===== src/rtl/sap_datapath.sv =====
// SAP-1 style datapath: program counter, memory address register, 16x8 RAM,
// instruction register, A/B/C registers, ALU, output register and a shared W bus.
// The sequencer drives a 16-bit control word.
// This block decodes that word, resolves the bus and updates the registers.
module sap_datapath (
    input  logic        CLK,
    input  logic        CLR,
    input  logic [15:0] con,
    output logic [3:0]  opcode,
    input  logic        prog_we,
    input  logic [3:0]  prog_addr,
    input  logic [7:0]  prog_data,
    output logic [7:0]  out_reg,
    output logic [7:0]  wbus,
    output logic        carry,
    output logic        zero,
    output logic        bus_err
);

    typedef logic [7:0] ram_t [16];

    logic       cp, ep, lm_n, ce_n, li_n, ei_n, la_n, ea, eb, ec, eu, lb_n, lc_n, lo_n;
    logic [1:0] alu_op;

    assign cp     = con[15];
    assign ep     = con[14];
    assign lm_n   = con[13];
    assign ce_n   = con[12];
    assign li_n   = con[11];
    assign ei_n   = con[10];
    assign la_n   = con[9];
    assign ea     = con[8];
    assign eb     = con[7];
    assign ec     = con[6];
    assign alu_op = con[5:4];
    assign eu     = con[3];
    assign lb_n   = con[2];
    assign lc_n   = con[1];
    assign lo_n   = con[0];

    logic [3:0] pc_q, pc_d, mar_q, mar_d;
    logic [7:0] ir_q, ir_d, a_q, a_d, b_q, b_d, c_q, c_d, out_q, out_d;
    logic       carry_q, carry_d, zero_q, zero_d, bus_err_q, bus_err_d;
    ram_t       ram_q, ram_d;

    logic [7:0] alu_res;
    logic       alu_carry;
    logic [8:0] sum9;
    logic [2:0] src_cnt;

    // ALU: subtraction is A + ~B + 1, so carry out high means "no borrow".
    always_comb begin
        sum9      = {1'b0, a_q} + {1'b0, (alu_op == 2'b01) ? ~b_q : b_q} + {8'h00, (alu_op == 2'b01)};
        alu_res   = sum9[7:0];
        alu_carry = 1'b0;
        case (alu_op)
            2'b00, 2'b01: begin
                alu_res   = sum9[7:0];
                alu_carry = sum9[8];
            end
            2'b10:   alu_res = a_q & b_q;
            default: alu_res = a_q | b_q;
        endcase
    end

    // Bus resolution: the highest-priority enabled source wins, and more than one source counts as contention.
    always_comb begin
        src_cnt = 3'(eu) + 3'(ea) + 3'(eb) + 3'(ec) + 3'(!ei_n) + 3'(!ce_n) + 3'(ep);
        if (eu)         wbus = alu_res;
        else if (ea)    wbus = a_q;
        else if (eb)    wbus = b_q;
        else if (ec)    wbus = c_q;
        else if (!ei_n) wbus = {4'h0, ir_q[3:0]};
        else if (!ce_n) wbus = ram_q[mar_q];
        else if (ep)    wbus = {4'h0, pc_q};
        else            wbus = 8'h00;
    end

    // Next-state: every active load strobe samples the pre-edge bus, and the PC counts only when it is not driving the bus.
    always_comb begin
        pc_d      = pc_q;
        mar_d     = mar_q;
        ir_d      = ir_q;
        a_d       = a_q;
        b_d       = b_q;
        c_d       = c_q;
        out_d     = out_q;
        carry_d   = carry_q;
        zero_d    = zero_q;
        bus_err_d = bus_err_q | (src_cnt > 3'd1);
        ram_d     = ram_q;
        if (cp && !ep) pc_d = pc_q + 4'd1;
        if (!lm_n)     mar_d = wbus[3:0];
        if (!li_n)     ir_d = wbus;
        if (!la_n)     a_d = wbus;
        if (!lb_n)     b_d = wbus;
        if (!lc_n)     c_d = wbus;
        if (!lo_n)     out_d = wbus;
        if (!la_n && eu) begin
            carry_d = alu_carry;
            zero_d  = (wbus == 8'h00);
        end
        if (prog_we)   ram_d[prog_addr] = prog_data;
    end

    // State registers: reset clears everything except RAM, which simply holds (so load-port writes are dropped during reset).
    always_ff @(posedge CLK or negedge CLR) begin
        if (!CLR) begin
            pc_q      <= 4'h0;
            mar_q     <= 4'h0;
            ir_q      <= 8'h00;
            a_q       <= 8'h00;
            b_q       <= 8'h00;
            c_q       <= 8'h00;
            out_q     <= 8'h00;
            carry_q   <= 1'b0;
            zero_q    <= 1'b0;
            bus_err_q <= 1'b0;
        end else begin
            pc_q      <= pc_d;
            mar_q     <= mar_d;
            ir_q      <= ir_d;
            a_q       <= a_d;
            b_q       <= b_d;
            c_q       <= c_d;
            out_q     <= out_d;
            carry_q   <= carry_d;
            zero_q    <= zero_d;
            bus_err_q <= bus_err_d;
            ram_q     <= ram_d;
        end
    end

    assign opcode  = ir_q[7:4];
    assign out_reg = out_q;
    assign carry   = carry_q;
    assign zero    = zero_q;
    assign bus_err = bus_err_q;

endmodule


===== config.mk =====
export PLATFORM = ihp-sg13g2
export DESIGN_NAME = sap_datapath
export DESIGN_NICKNAME = d
export VERILOG_FILES = /design/src/rtl/sap_datapath.sv
export SDC_FILE = /design/constraint.sdc
export NUM_CORES = 1
export LEC_CHECK = 0
export ABC_AREA = 1
export BUFFER_PORTS_ARGS = -buffer_cell sg13g2_buf_2
export CAP_MARGIN = 20
export CORE_MARGIN = 25
export CORE_UTILIZATION = 40
export CTS_BUF_LIST = sg13g2_buf_4 sg13g2_buf_8
export DETAILED_ROUTE_END_ITERATION = 6
export GPL_TIMING_DRIVEN = 0
export SLEW_MARGIN = 40
export SYNTH_ARGS = -nofsm -noshare
export SYNTH_HDL_FRONTEND = slang
export SYNTH_SLANG_ARGS = --single-unit
export TNS_END_PERCENT = 20

===== constraint.sdc =====
create_clock -name CLK -period 4.8 [get_ports CLK]
set_input_delay 0.96 -clock CLK [delete_from_list [all_inputs] [get_ports CLK]]
set_output_delay 0.96 -clock CLK [all_outputs]
set_load 0.02 [all_outputs]

### Yosys cells after proc, flatten, opt, wreduce, memory -nomap -nowiden

Cells that the tools add are included.

* word-level logic and storage cells: 74
* ROM bits: 0
* RAM bits: 0
* input bits: 31
* memories: 0
* bits in registers: 179
* bits in latches: 0
* output and inout bits: 23

* bitwise logic cells: 6
* add/sub/neg operators: 9
* order comparisons: 4
* shift-type cells: 0
* $mul: 0
* div/mod/pow operators: 0
* equality and inequality tests: 2
* muxes and demuxes: 16
* reductions and logical operators: 11

Operators by type and width (number)
* $bwmux W128: 1
* $mux W8: 10
* $bmux W8 S4: 1
* $demux W8 S4: 1
* $pmux W8 S2: 1
* $add A3 B1 Y3: 4
* $ge A5 B5 Y1 const B: 2
* $not A4 Y5: 2
* $add A8 B8 Y9: 1
* $add A9 B1 Y9: 1
* $and A8 B8 Y8: 1
* $logic_not A8 Y1: 1
* $not A8 Y8: 1
* $or A8 B8 Y8: 1
* $lt A5 B1 Y1 const B: 1
* $add A4 B1 Y4 const B: 1
* $logic_not A1 Y1: 4
* $mux W4: 1
* $add A2 B1 Y3: 1
* $gt A3 B1 Y1 const B: 1
* $logic_and A1 B1 Y1: 3
* $add A1 B1 Y2: 1
* $eq A2 B1 Y1 const B: 1
* $eq A2 B2 Y1 const B: 1
* 5 further kinds: 5

### Longest topological paths before layout

Gate-level depths: netlist (run 1).

* word-level depth: 11
* mapped depth: 23
* mapped depth without buffers: 21

### Least setup slack after synthesis (run 1)

No wires, ideal clock.

* kind: input-to-output
* start: input con[5]
* end: output wbus[7]
* arrival: 2.227 ns
* path buffers: 2
* cell stages on the path: 19
* data required time: 3.840 ns
* slack: 1.613 ns
* cells stage by stage: buf_16 -> inv_8 -> nand2_2 -> buf_8 -> xnor2_1 -> xnor2_1 -> o21ai_1 -> nand2_2 -> nand2_2 -> nand2_2 -> nand2_2 -> nand2_2 -> nand2_2 -> nand2_2 -> nand3_1 -> nand3_1 -> nand2_2 -> nand2_2 -> inv_1

* cells in the longest elaborated chain, start to end: 6
* elaborated cells on any way between the ends: 9
* those cells by class: add/sub (2); eq/ne (2); mux (3); reduce/logical (2)

RTL lines
* from (decl): RTL line 8 `input logic [15:0] con,`
* $eq A2 B1 Y1: RTL line 53, 56
* $mux W8: RTL line 53 `sum9 = {1'b0, a_q} + {1'b0, (alu_op == 2'b01) ? ~b_q : b_q} + {8'h00, (alu_op == 2'b01)};`
* $add A8 B8 Y9: RTL line 53
* $add A9 B1 Y9: RTL line 53
* $pmux W8 S2 (*): RTL line 56 `case (alu_op)`
* $mux W8 (*): RTL line 69 `if (eu) wbus = alu_res;`
* to (decl): RTL line 14 `output logic [7:0] wbus,`

Mark *: on every way between the ends. The rest lies on a longest branch, timed or not.

### Worst setup path after layout (run 1)

* start: register mar_q[0]
* end: output wbus[2]

* cells in the longest elaborated chain, start to end: 10

RTL lines
* from (decl): RTL line 41 `logic [3:0] pc_q, pc_d, mar_q, mar_d;`
* from (signal assigned): RTL line 121 `mar_q <= mar_d;`
* $not A4 Y5 (not written as such): RTL line 74 `else if (!ce_n) wbus = ram_q[mar_q];`
* $bmux W8 S4: RTL line 74
* $mux W8 (not written as such) (2 in series): RTL line 74
* $mux W8: RTL line 74
* $mux W8: RTL line 73 `else if (!ei_n) wbus = {4'h0, ir_q[3:0]};`
* $mux W8: RTL line 72 `else if (ec) wbus = c_q;`
* $mux W8: RTL line 71 `else if (eb) wbus = b_q;`
* $mux W8: RTL line 70 `else if (ea) wbus = a_q;`
* $mux W8: RTL line 69

Every way passes these cells. The select of a mux whose other input is x is not followed.

==> metrics.md, run 1 <==
| Metric | Value |
|---|---|
| Slowest cell on the critical path | nand2_1 |
| FF+latch count, synth | 179 |
| Die height | 255 um |
| Design Area, Final | 0.0199 mm^2 |
| Nets | 1,430 |
| Top reg by flops | ram_q |
| Placer Congestion | 0.486 |
| Post-CTS Hold Fix Bufs | 0 |
| Vias/cell | 5.83 |
| Initial antenna violation count | 0 |
| Total clock sinks | 179 |
| Largest net degree at the start of global routing | 17 |
| Netlist cell types | 33 |
| Worst Max-Slew Pin Slew | 370 ps |
| Final worst-path cycle share | 83.8% |
| Pre-Repair DR Iteration Count | 5 |
| # Max-Cap Violations | 0 |
| Crit path largest cell delay | 240 ps |
| WS Path Type | reg -> out |
| Post-synthesis to final-layout area growth | 18.3% |
| IO Port Bufs | 49 |
| Setup TNS | 0 ps |
| Clk slew on worst S/H paths | 30 ps |
| Slew Viols, Final | 0 |
| GRT Residual Overflow | 0 |
| Die Wd | 255 um |
| Min Tclk post-route | 4020 ps |
| Placed standard-cell area | 0.0186 mm^2 |
| Power density cells | 231 mW/mm^2 |
| Initial core utilization | 41.1% |
| IO Count | 54 |
| H-Tree Level Count | 5 |
| Vias post-DR | 8,224 |
| Die area | 0.0649 mm^2 |
| Final HPWL DP | 29,400 um |
| Post-synth top flop | dfrbpq_1 |
| Final Skew | 9.62 ps |
| Iter 0 DRT Violations | 505 |
| Hold crit path type | reg -> reg |
| Worst skew pair latency | 310 ps |
| Synth Instances | 1,105 |
| Delay-heaviest family, CP | buffers and inverters |
| Final WL | 37,600 um |
| Max Clk Rate | 249 MHz |
| Post-cts resize count | 0 |
| Post-CTS Repair Setup Buffers | 0 |
| RSZ-0062 raised after global routing | no |
| Worst Hold Slack | 283 ps |
| Final setup margin | 778 ps |
| Yosys warnings | 2 |
| Crit. End Element | output pin |
| Leak | 1400 nW |
| # diodes | 0 |
| Sequential element share of the synthesized area | 52.2% |
| Fin. Hold Viols | 0 |
| Max reg flops | 128 |
| CTS Buf Count | 49 |
| Root Buffer | buf_8 |
| WP data required | 3840 ps |
| Final core utilization | 48.6% |
| Core Rows | 53 |
| Mean post-synth cell area | 15.2 um^2 |
| DR WL/cell | 26.7 um |
| Slew headroom | 85.3% |
| Max-fanout violation count | 1 |
| Status | complete, but fails checks |
| Final setup fails | 0 |
| Synthesized cell area | 0.0168 mm^2 |
| Crit path launch type | register |
| WP data arrival | 3060 ps |
| Crit Path Max Fanout | 8 |
| Share of layout cells above drive strength 1 | 10.5% |
| Failing checks | fanout limit |
| VDD IR max | 13.6 mV |
| Layout fillers | 2,473 |
| Vias in the first global route | 8,114 |
| Tap Cells | 0 |
| Crit path buf inv count | 9 |
| GRT Overall Usage | 7.75% |
| Place WS | 1140 ps |
| First-pass GRT wire length | 57,500 um |
| CTS tree | built |
| Clock buffer depth | 3 |
| Core area | 0.0409 mm^2 |
| Worst path cell trace | buf_2, buf_4, buf_1, buf_4, buf_1, buf_2, buf_1, o21ai_1, o21ai_1, nand2_1, a22oi_1, a21oi_1, nand3b_1, a21oi_1, nand3b_1, nand2_1, inv_1, buf_2 |
| Antenna-violating nets left | 0 |
| DRC viols | 0 |
==> cell usage after synthesis, types with 5 or more instances <==
cell	instances	share of area, %
buf_8	5	0.70
and3_1	5	0.38
a22oi_1	6	0.39
a21oi_1	80	4.3
buf_4	8	0.69
inv_1	67	2.2
nor2b_1	7	0.38
dfrbpq_1	179	52
nor2_1	51	2.2
nand2_2	18	1.2
buf_1	46	2.0
o21ai_1	199	11
xnor2_1	15	1.3
buf_2	12	0.65
nand3_1	77	4.2
nand2_1	222	9.6
mux2_1	6	0.65
nand2b_1	71	3.8
nor3_1	11	0.59
==> area by class of cell <==
| class | count | area, um^2 | area share [%] |
|---|---|---|---|
| buffer | 73 | 767 | 3.86 |
| clock buffer | 49 | 1160 | 5.82 |
| clock inverter | 13 | 70.8 | 0.356 |
| inverter | 70 | 401 | 2.02 |
| multi-input combinational | 782 | 6840 | 34.4 |
| sequential | 179 | 8770 | 44.1 |
| tie | 128 | 929 | 4.68 |
| timing repair buffer | 116 | 931 | 4.69 |
==> through the flow <==
stage | power (W) | std cells
2_1_floorplan | 0.00310 | 1232
3_3_place_gp | 0.00334 | 1281
3_5_place_dp | 0.00339 | 1348
4_1_cts | 0.00460 | 1410
5_1_grt | 0.00479 | 1410
6_report | 0.00459 | 1410
==> power by group <==
| group | switching [W] | internal, W | total, W |
|---|---|---|---|
| logic | 0.000534 | 0.000346 | 0.000880 |
| clock network | 0.000447 | 0.000756 | 0.00120 |
| registers | 0.000103 | 0.00240 | 0.00250 |
==> kinds of logic after synthesis <==
family                 after synthesis  synth area share [%]
AND/OR/NAND/NOR                    470                  22.8
AO/OA/AOI/OAI                      289                  15.8
flip-flops                         179                  52.2
buffers and inverters              143                  6.96
XOR/XNOR                            17                  1.47
multiplexers                         6                 0.649
other                                1                0.0432
==> cells in the final DEF, fill, tap and decap left out, types with 2 or more instances in the layout <==
cell type / n
inv_1: 80
a22oi_1: 6
nand2_2: 18
and2_1: 2
o21ai_1: 199
nand2_1: 222
xor2_1: 2
nand2b_1: 71
a21o_1: 2
tiehi: 128
and3_1: 5
buf_4: 8
nor2b_1: 7
buf_16: 2
nand3b_1: 2
nor2_1: 51
a21oi_1: 80
dfrbpq_1: 179
mux2_1: 6
nand4_1: 2
buf_2: 61
nand3_1: 77
xnor2_1: 15
buf_1: 113
buf_8: 54
nor3_1: 11
==> layer usage <==
metal / wire length (um) / up-vias / track usage [%]
Metal1: - / 4274 / -
Metal2: 20100 / 3694 / 20.2
Metal3: 15700 / 254 / 11.5
Metal4: 1910 / 2 / 0.167
Metal5: 17 / - / 0
==> worst reg2reg max path, stage by stage, from the launching register on <==
cell and delay [ps]:
dfrbpq_1 170, buf_2 100, buf_4 110, buf_1 230, buf_4 190, buf_1 230, buf_2 170, buf_1 230
o21ai_1 90, o21ai_1 110, nand2_1 70, a22oi_1 170, a21oi_1 110, nand3b_1 160, a21oi_1 100, nand3b_1 80
nand2_1 240, a21oi_1 110
==> path summary, 6_finish.rpt <==
kind                       startpoint          to  slack [ps]  depth (start not counted)
max in group asynchronous         CLR      c_q[0]        3220                          4
setup / recovery             mar_q[0]     wbus[2]         780                         18
hold / removal              ram_q[11]   ram_q[11]         280                          2
min in group asynchronous         CLR      b_q[5]        1000                          2
hold reg to reg             ram_q[11]   ram_q[11]         280                          2
setup reg to reg             mar_q[0]  out_reg[2]        2000                         17
Note: power is estimated with default switching activity, not from simulation.
==> inputs of run 2 (changes only) <==
==> constraint.sdc (replaced) <==
create_clock -name CLK -period 3.4 [get_ports CLK]
set_input_delay 0.68 -clock CLK [delete_from_list [all_inputs] [get_ports CLK]]
set_output_delay 0.68 -clock CLK [all_outputs]
set_load 0.02 [all_outputs]
==> metrics.md, run 2 (synthesis results as in run 1) <==
| Metric | Value |
|---|---|
| Final worst-path cycle share | 94.9% |
| Iter 0 DRT Violations | 574 (+14%) |
| IO Count | 54 (unchanged) |
| Worst path cell trace | buf_2, buf_4, buf_2, buf_4, buf_4, buf_2, buf_4, o21ai_1, o21ai_1, nand2_1, a22oi_1, a21oi_1, nand3b_1, a21oi_1, nand3b_1, nand2_2, inv_1, buf_2 |
| Area of the multi-input gates | 0.00685 mm^2 (+0.11%) |
| Crit. End Element | output pin |
| First-pass GRT wire length | 57,500 um (about the same) |
| CP Depth | 18 (unchanged) |
| GRT Overall Usage | 7.75% (about the same) |
| GRT Residual Overflow | 0 (unchanged) |
| Final setup fails | 0 (unchanged) |
| # Max-Cap Violations | 0 (unchanged) |
| Min Tclk post-route | 3230 ps |
| Most common cell after layout, fill and taps aside | nand2_1 |
| Die height | 255 um (unchanged) |
| Pre-Repair DR Iteration Count | 5 (unchanged) |
| Clock buffer depth | 3 (unchanged) |
| VDD IR max | 19.2 mV (+41%) |
| H-Tree Level Count | 5 (unchanged) |
| Tap Cells | 0 (unchanged) |
| Core Rows | 53 (unchanged) |
| Fin. Hold Viols | 0 (unchanged) |
| Status | complete, but fails checks |
| Delay-heaviest family, CP | buffers and inverters |
| Vias post-DR | 8,229 (+0.061%) |
| Crit path launch type | register |
| Reg2Reg Depth | 18 (+1) |
| Hold depth | 2 (unchanged) |
| Slew Viols, Final | 0 (unchanged) |
| Final Skew | 9.60 ps (-0.0199 ps) |
| Total clock sinks | 179 (unchanged) |
| Sequential Area | 0.00877 mm^2 (unchanged) |
| Final HPWL DP | 29,400 um (unchanged) |
| DR WL/cell | 26.7 um (about the same) |
| IO Port Bufs | 49 (unchanged) |
| Antenna-violating nets left | 0 (unchanged) |
| Core area | 0.0409 mm^2 (unchanged) |
| Slew headroom | 82.8% (-2.4 points) |
| Vias/cell | 5.81 (-0.36%) |
| Placer Congestion | 0.486 (unchanged) |
| Root Buffer | buf_8 |
| Worst Max-Slew Pin Slew | 430 ps (+60.7 ps) |
| Initial core utilization | 41.1% (unchanged) |
| Top reg by flops | ram_q |
| Crit path largest cell delay | 170 ps (-70 ps) |
| Leak | 1400 nW (-0.35%) |
| Worst Hold Slack | 283 ps (unchanged) |
| Vias in the first global route | 8,115 (+0.012%) |
| Crit path buf inv count | 9 (unchanged) |
| Post-synthesis to final-layout area growth | 19.0% |
| Max Clk Rate | 310 MHz |
| Die Wd | 255 um (unchanged) |
| Initial antenna violation count | 0 (unchanged) |
| Max-fanout violation count | 1 (unchanged) |
| Clk slew on worst S/H paths | 30 ps (about the same) |
| CTS Buf Count | 49 (unchanged) |
| Worst skew pair latency | 310 ps (about the same) |
| Leading cell types in the layout, fill and taps excluded | nand2_1 (220), o21ai_1 (199), dfrbpq_1 (179), tiehi (128), buf_1 (106) |
| CTS tree | built |
| DRC viols | 0 (unchanged) |
| Nets | 1,436 (+0.42%) |
| WP data required | 2720 ps (-1120 ps) |
| Die area | 0.0649 mm^2 (unchanged) |
| Final WL | 37,800 um (+0.39%) |
| # diodes | 0 (unchanged) |
| Hold crit path type | reg -> reg |
| Power density cells | 326 mW/mm^2 (+41%) |
| Layout fillers | 2,472 (-0.040%) |
| Slowest cell on the critical path | dfrbpq_1 |
| Largest net degree at the start of global routing | 17 (unchanged) |
| Failing checks | fanout limit |
| WS Path Type | reg -> out |
| Final core utilization | 48.9% (+0.25 points) |
| Share of layout cells above drive strength 1 | 11.6% (+1.1 points) |
| Post-CTS Hold Fix Bufs | 0 (unchanged) |
| Max reg flops | 128 (unchanged) |
| Crit Path Max Fanout | 8 (unchanged) |
| WP data arrival | 2550 ps (-510 ps) |
run 2: cell types whose count changed in the layout (fill, tap and decap cells not counted), sizes merged:
cell	delta
buf	+6
run 2: metrics by stage:
step                      std cells  total power (W)  worst slack (ps)  setup TNS (ps)  area, um^2
after floorplan                1232          0.00437               773               0       17700
after global placement         1281          0.00472               462               0       18200
after detailed placement       1348          0.00479              16.7               0       18600
after global routing           1416          0.00679             -4.61           -4.61       20000
after CTS                      1410          0.00649              27.8               0       19900
final                          1416          0.00650               172               0       20000
run 2: what timing repair did:
item,CTS,global route
gates resized for setup,8,13
setup buffers,0,6
pin swaps,0,2
endpoints found under the setup margin,4,5
run 2: layout make-up:
cell class / instances / share of cell area (%)
repair buffers: 122 / 5.11
flip-flops and latches: 179 / 43.9
clock buffers: 49 / 5.79
plain buffers: 73 / 3.87
multi-input cells: 782 / 34.3
tie cells: 128 / 4.65
inverters: 70 / 2.02
clock inverters: 13 / 0.354
run 2: path summary, 6_finish.rpt:
path,to,slack [ps],from
worst min register to register,ram_q[11],280,ram_q[11]
worst max-delay path,wbus[2],170,mar_q[0]
min in group asynchronous,b_q[5],720,CLR
max in group asynchronous,c_q[0],2100,CLR
worst min-delay path,ram_q[11],280,ram_q[11]
worst max register to register,ir_q[2],1020,mar_q[0]
run 2: power breakdown:
part           internal, W  switching [W]
sequential         0.00339       0.000146
combinational     0.000507       0.000760
clock              0.00107       0.000632
total              0.00496        0.00154
run 2: routing by layer:
metal / wire, um / global-route usage [%]
Metal2: 20400 / 20.2
Metal3: 15600 / 11.5
Metal4: 1770 / 0.167
Metal5: 25 / 0
run 2: tightest hold or removal path: stages, from the launching register on:
cell	delay, ps
dfrbpq_1	170
nand2_1	40
o21ai_1	40
==> inputs of run 3 (changes only) <==
--- a/config.mk
+++ b/config.mk
@@ -13,6 +13,7 @@
 export CTS_BUF_LIST = sg13g2_buf_4 sg13g2_buf_8
 export DETAILED_ROUTE_END_ITERATION = 6
 export GPL_TIMING_DRIVEN = 0
+export MAX_ROUTING_LAYER = Metal4
 export SLEW_MARGIN = 40
 export SYNTH_ARGS = -nofsm -noshare
 export SYNTH_HDL_FRONTEND = slang
==> metrics.md, run 3 (synthesis results as in run 1) <==
| Metric | Value |
|---|---|
| Status | complete, but fails checks |
| Failing checks | fanout limit |
| Vias post-DR | 8,225 (-0.049%) |
| H-Tree Level Count | 5 (unchanged) |
| Finished Layout Cells | 1,416 (unchanged) |
| Placer Congestion | 0.598 (+23%) |
| Most common cell after layout, fill and taps aside | nand2_1 |
| Power density cells | 326 mW/mm^2 (about the same) |
| DRC viols | 0 (unchanged) |
| IO Port Bufs | 49 (unchanged) |
| Nets | 1,436 (unchanged) |
| Clk slew on worst S/H paths | 30 ps (about the same) |
| VDD IR max | 19.4 mV (+1.1%) |
| Crit Path Max Fanout | 8 (unchanged) |
| CTS Buf Count | 49 (unchanged) |
| Fin. Hold Viols | 0 (unchanged) |
| Die height | 255 um (unchanged) |
| Max reg flops | 128 (unchanged) |
| Hold crit path type | reg -> reg |
| Metal3 WL post-DR | 15,700 um (+0.18%) |
| Die area | 0.0649 mm^2 (unchanged) |
| Max-fanout violation count | 1 (unchanged) |
| Largest net degree at the start of global routing | 17 (unchanged) |
| # diodes | 0 (unchanged) |
| WP data required | 2720 ps (about the same) |
| Worst skew pair latency | 310 ps (about the same) |
| # Max-Cap Violations | 0 (unchanged) |
| Max Clk Rate | 306 MHz (-1.2%) |
| GRT Residual Overflow | 0 (unchanged) |
| Core Rows | 53 (unchanged) |
| Wire length on Metal2 | 20,200 um (-0.95%) |
| RSZ-0062 raised after global routing | yes |
| Placed standard-cell area | 0.0186 mm^2 (unchanged) |
| Metal4 WL | 1990 um (+12%) |
| Min Tclk post-route | 3270 ps (+39.0 ps) |
| Final worst-path cycle share | 96.1% (+1.1 points) |
| Post-synthesis to final-layout area growth | 18.9% (about the same) |
| Clock buffer depth | 3 (unchanged) |
| Initial antenna violation count | 0 (unchanged) |
| Iter 0 DRT Violations | 560 (-2.4%) |
| Root Buffer | buf_8 |
| Worst Max-Slew Pin Slew | 407 ps (-23.3 ps) |
| Crit. End Element | output pin |
| Top reg by flops | ram_q |
| First-pass GRT wire length | 57,600 um (+0.19%) |
| Final Skew | 7.14 ps (-2.46 ps) |
| WS Path Type | reg -> out |
| Design Area, Final | 0.0200 mm^2 (about the same) |
| Pre-Repair DR Iteration Count | 5 (unchanged) |
| Total clock sinks | 179 (unchanged) |
| Initial core utilization | 41.1% (unchanged) |
| Vias/cell | 5.81 (about the same) |
| Share of layout cells above drive strength 1 | 11.4% (-0.21 points) |
| Crit path launch type | register |
| Leading cell types in the layout, fill and taps excluded | nand2_1 (220), o21ai_1 (199), dfrbpq_1 (179), tiehi (128), buf_1 (109) |
| Tap Cells | 0 (unchanged) |
| Final setup fails | 0 (unchanged) |
| Final HPWL DP | 29,400 um (unchanged) |
| Antenna-violating nets left | 0 (unchanged) |
| DP Cell Count | 1,348 (unchanged) |
| WP data arrival | 2590 ps (+40 ps) |
| Core area | 0.0409 mm^2 (unchanged) |
| Vias in the first global route | 8,177 (+0.76%) |
| DR WL/cell | 26.7 um (about the same) |
| CTS tree | built |
| Slew Viols, Final | 0 (unchanged) |
| Post-CTS Hold Fix Bufs | 0 (unchanged) |
| Slew headroom | 83.8% (+0.93 points) |
| IO Count | 54 (unchanged) |
| Final WL | 37,800 um (about the same) |
| GRT Overall Usage | 10.7% (+3.0 points) |
| Die Wd | 255 um (unchanged) |
| Leak | 1400 nW (about the same) |
| Final core utilization | 48.8% (about the same) |
run 3: cell types whose count changed in the layout (fill, tap and decap cells not counted):
| cell | previous run | this run |
|---|---|---|
| buf_4 | 13 | 11 |
| buf_1 | 106 | 109 |
| buf_2 | 69 | 68 |
run 3: final timing paths:
path / from / endpoint / slack, ps / depth (start not counted)
setup / recovery: mar_q[0] / wbus[2] / 130 / 18
hold / removal: ram_q[11] / ram_q[11] / 280 / 2
setup reg to reg: mar_q[0] / ir_q[2] / 990 / 18
hold reg to reg: ram_q[11] / ram_q[11] / 280 / 2
max in group asynchronous: CLR / c_q[0] / 2110 / 4
min in group asynchronous: CLR / c_q[1] / 710 / 2
run 3: power breakdown:
group | switching, W | internal (W)
combinational | 0.000760 | 0.000503
sequential | 0.000146 | 0.00339
clock | 0.000634 | 0.00107
total | 0.00154 | 0.00496
run 3: layout make-up:
| cell class | count | area [um^2] |
|---|---|---|
| Clock buffer | 49 | 1160 |
| Fill cell | 2471 | 20900 |
| Sequential cell | 179 | 8770 |
| Timing Repair Buffer | 122 | 1000 |
| Clock inverter | 13 | 70.8 |
| Inverter | 70 | 403 |
| Buffer | 73 | 773 |
| Tie cell | 128 | 929 |
| Multi-Input combinational cell | 782 | 6850 |
run 3: worst max-delay path, stage by stage, from the launching register on:
cell      delay [ps]
dfrbpq_1         170
buf_2            110
buf_4            120
buf_2            150
buf_4            150
buf_2            160
buf_2            140
buf_4            140
o21ai_1           60
o21ai_1          100
nand2_1           70
a22oi_1          170
a21oi_1          110
nand3b_1         160
a21oi_1          100
nand3b_1          90
nand2_2          130
inv_1             50
buf_2            110
run 3: per-layer routing:
layer   vias to the layer above  global-route usage (%)  share of wire, %
Metal1                     4283                       -                 -
Metal2                     3676                    20.1                53
Metal3                      266                    11.6                41
Metal4                        0                   0.167               5.3
Metal5                        -                       -                 0
run 3: metrics by stage:
| stage | setup TNS, ps | setup WS, ps | hold WS [ps] | power [W] |
|---|---|---|---|---|
| final | 0 | 133 | 283 | 0.00650 |
| after global routing | -69.4 | -44.2 | 295 | 0.00679 |
| after CTS | 0 | 27.8 | 288 | 0.00649 |
| after detailed placement | 0 | 16.7 | 275 | 0.00479 |
| after global placement | 0 | 462 | 276 | 0.00472 |
| after floorplan | 0 | 773 | 261 | 0.00437 |
run 3: timing repair:
action                                  CTS  global route
gates resized for setup                   8             8
endpoints found under the setup margin    4             5
pin swaps                                 0             2
setup buffers                             0             6
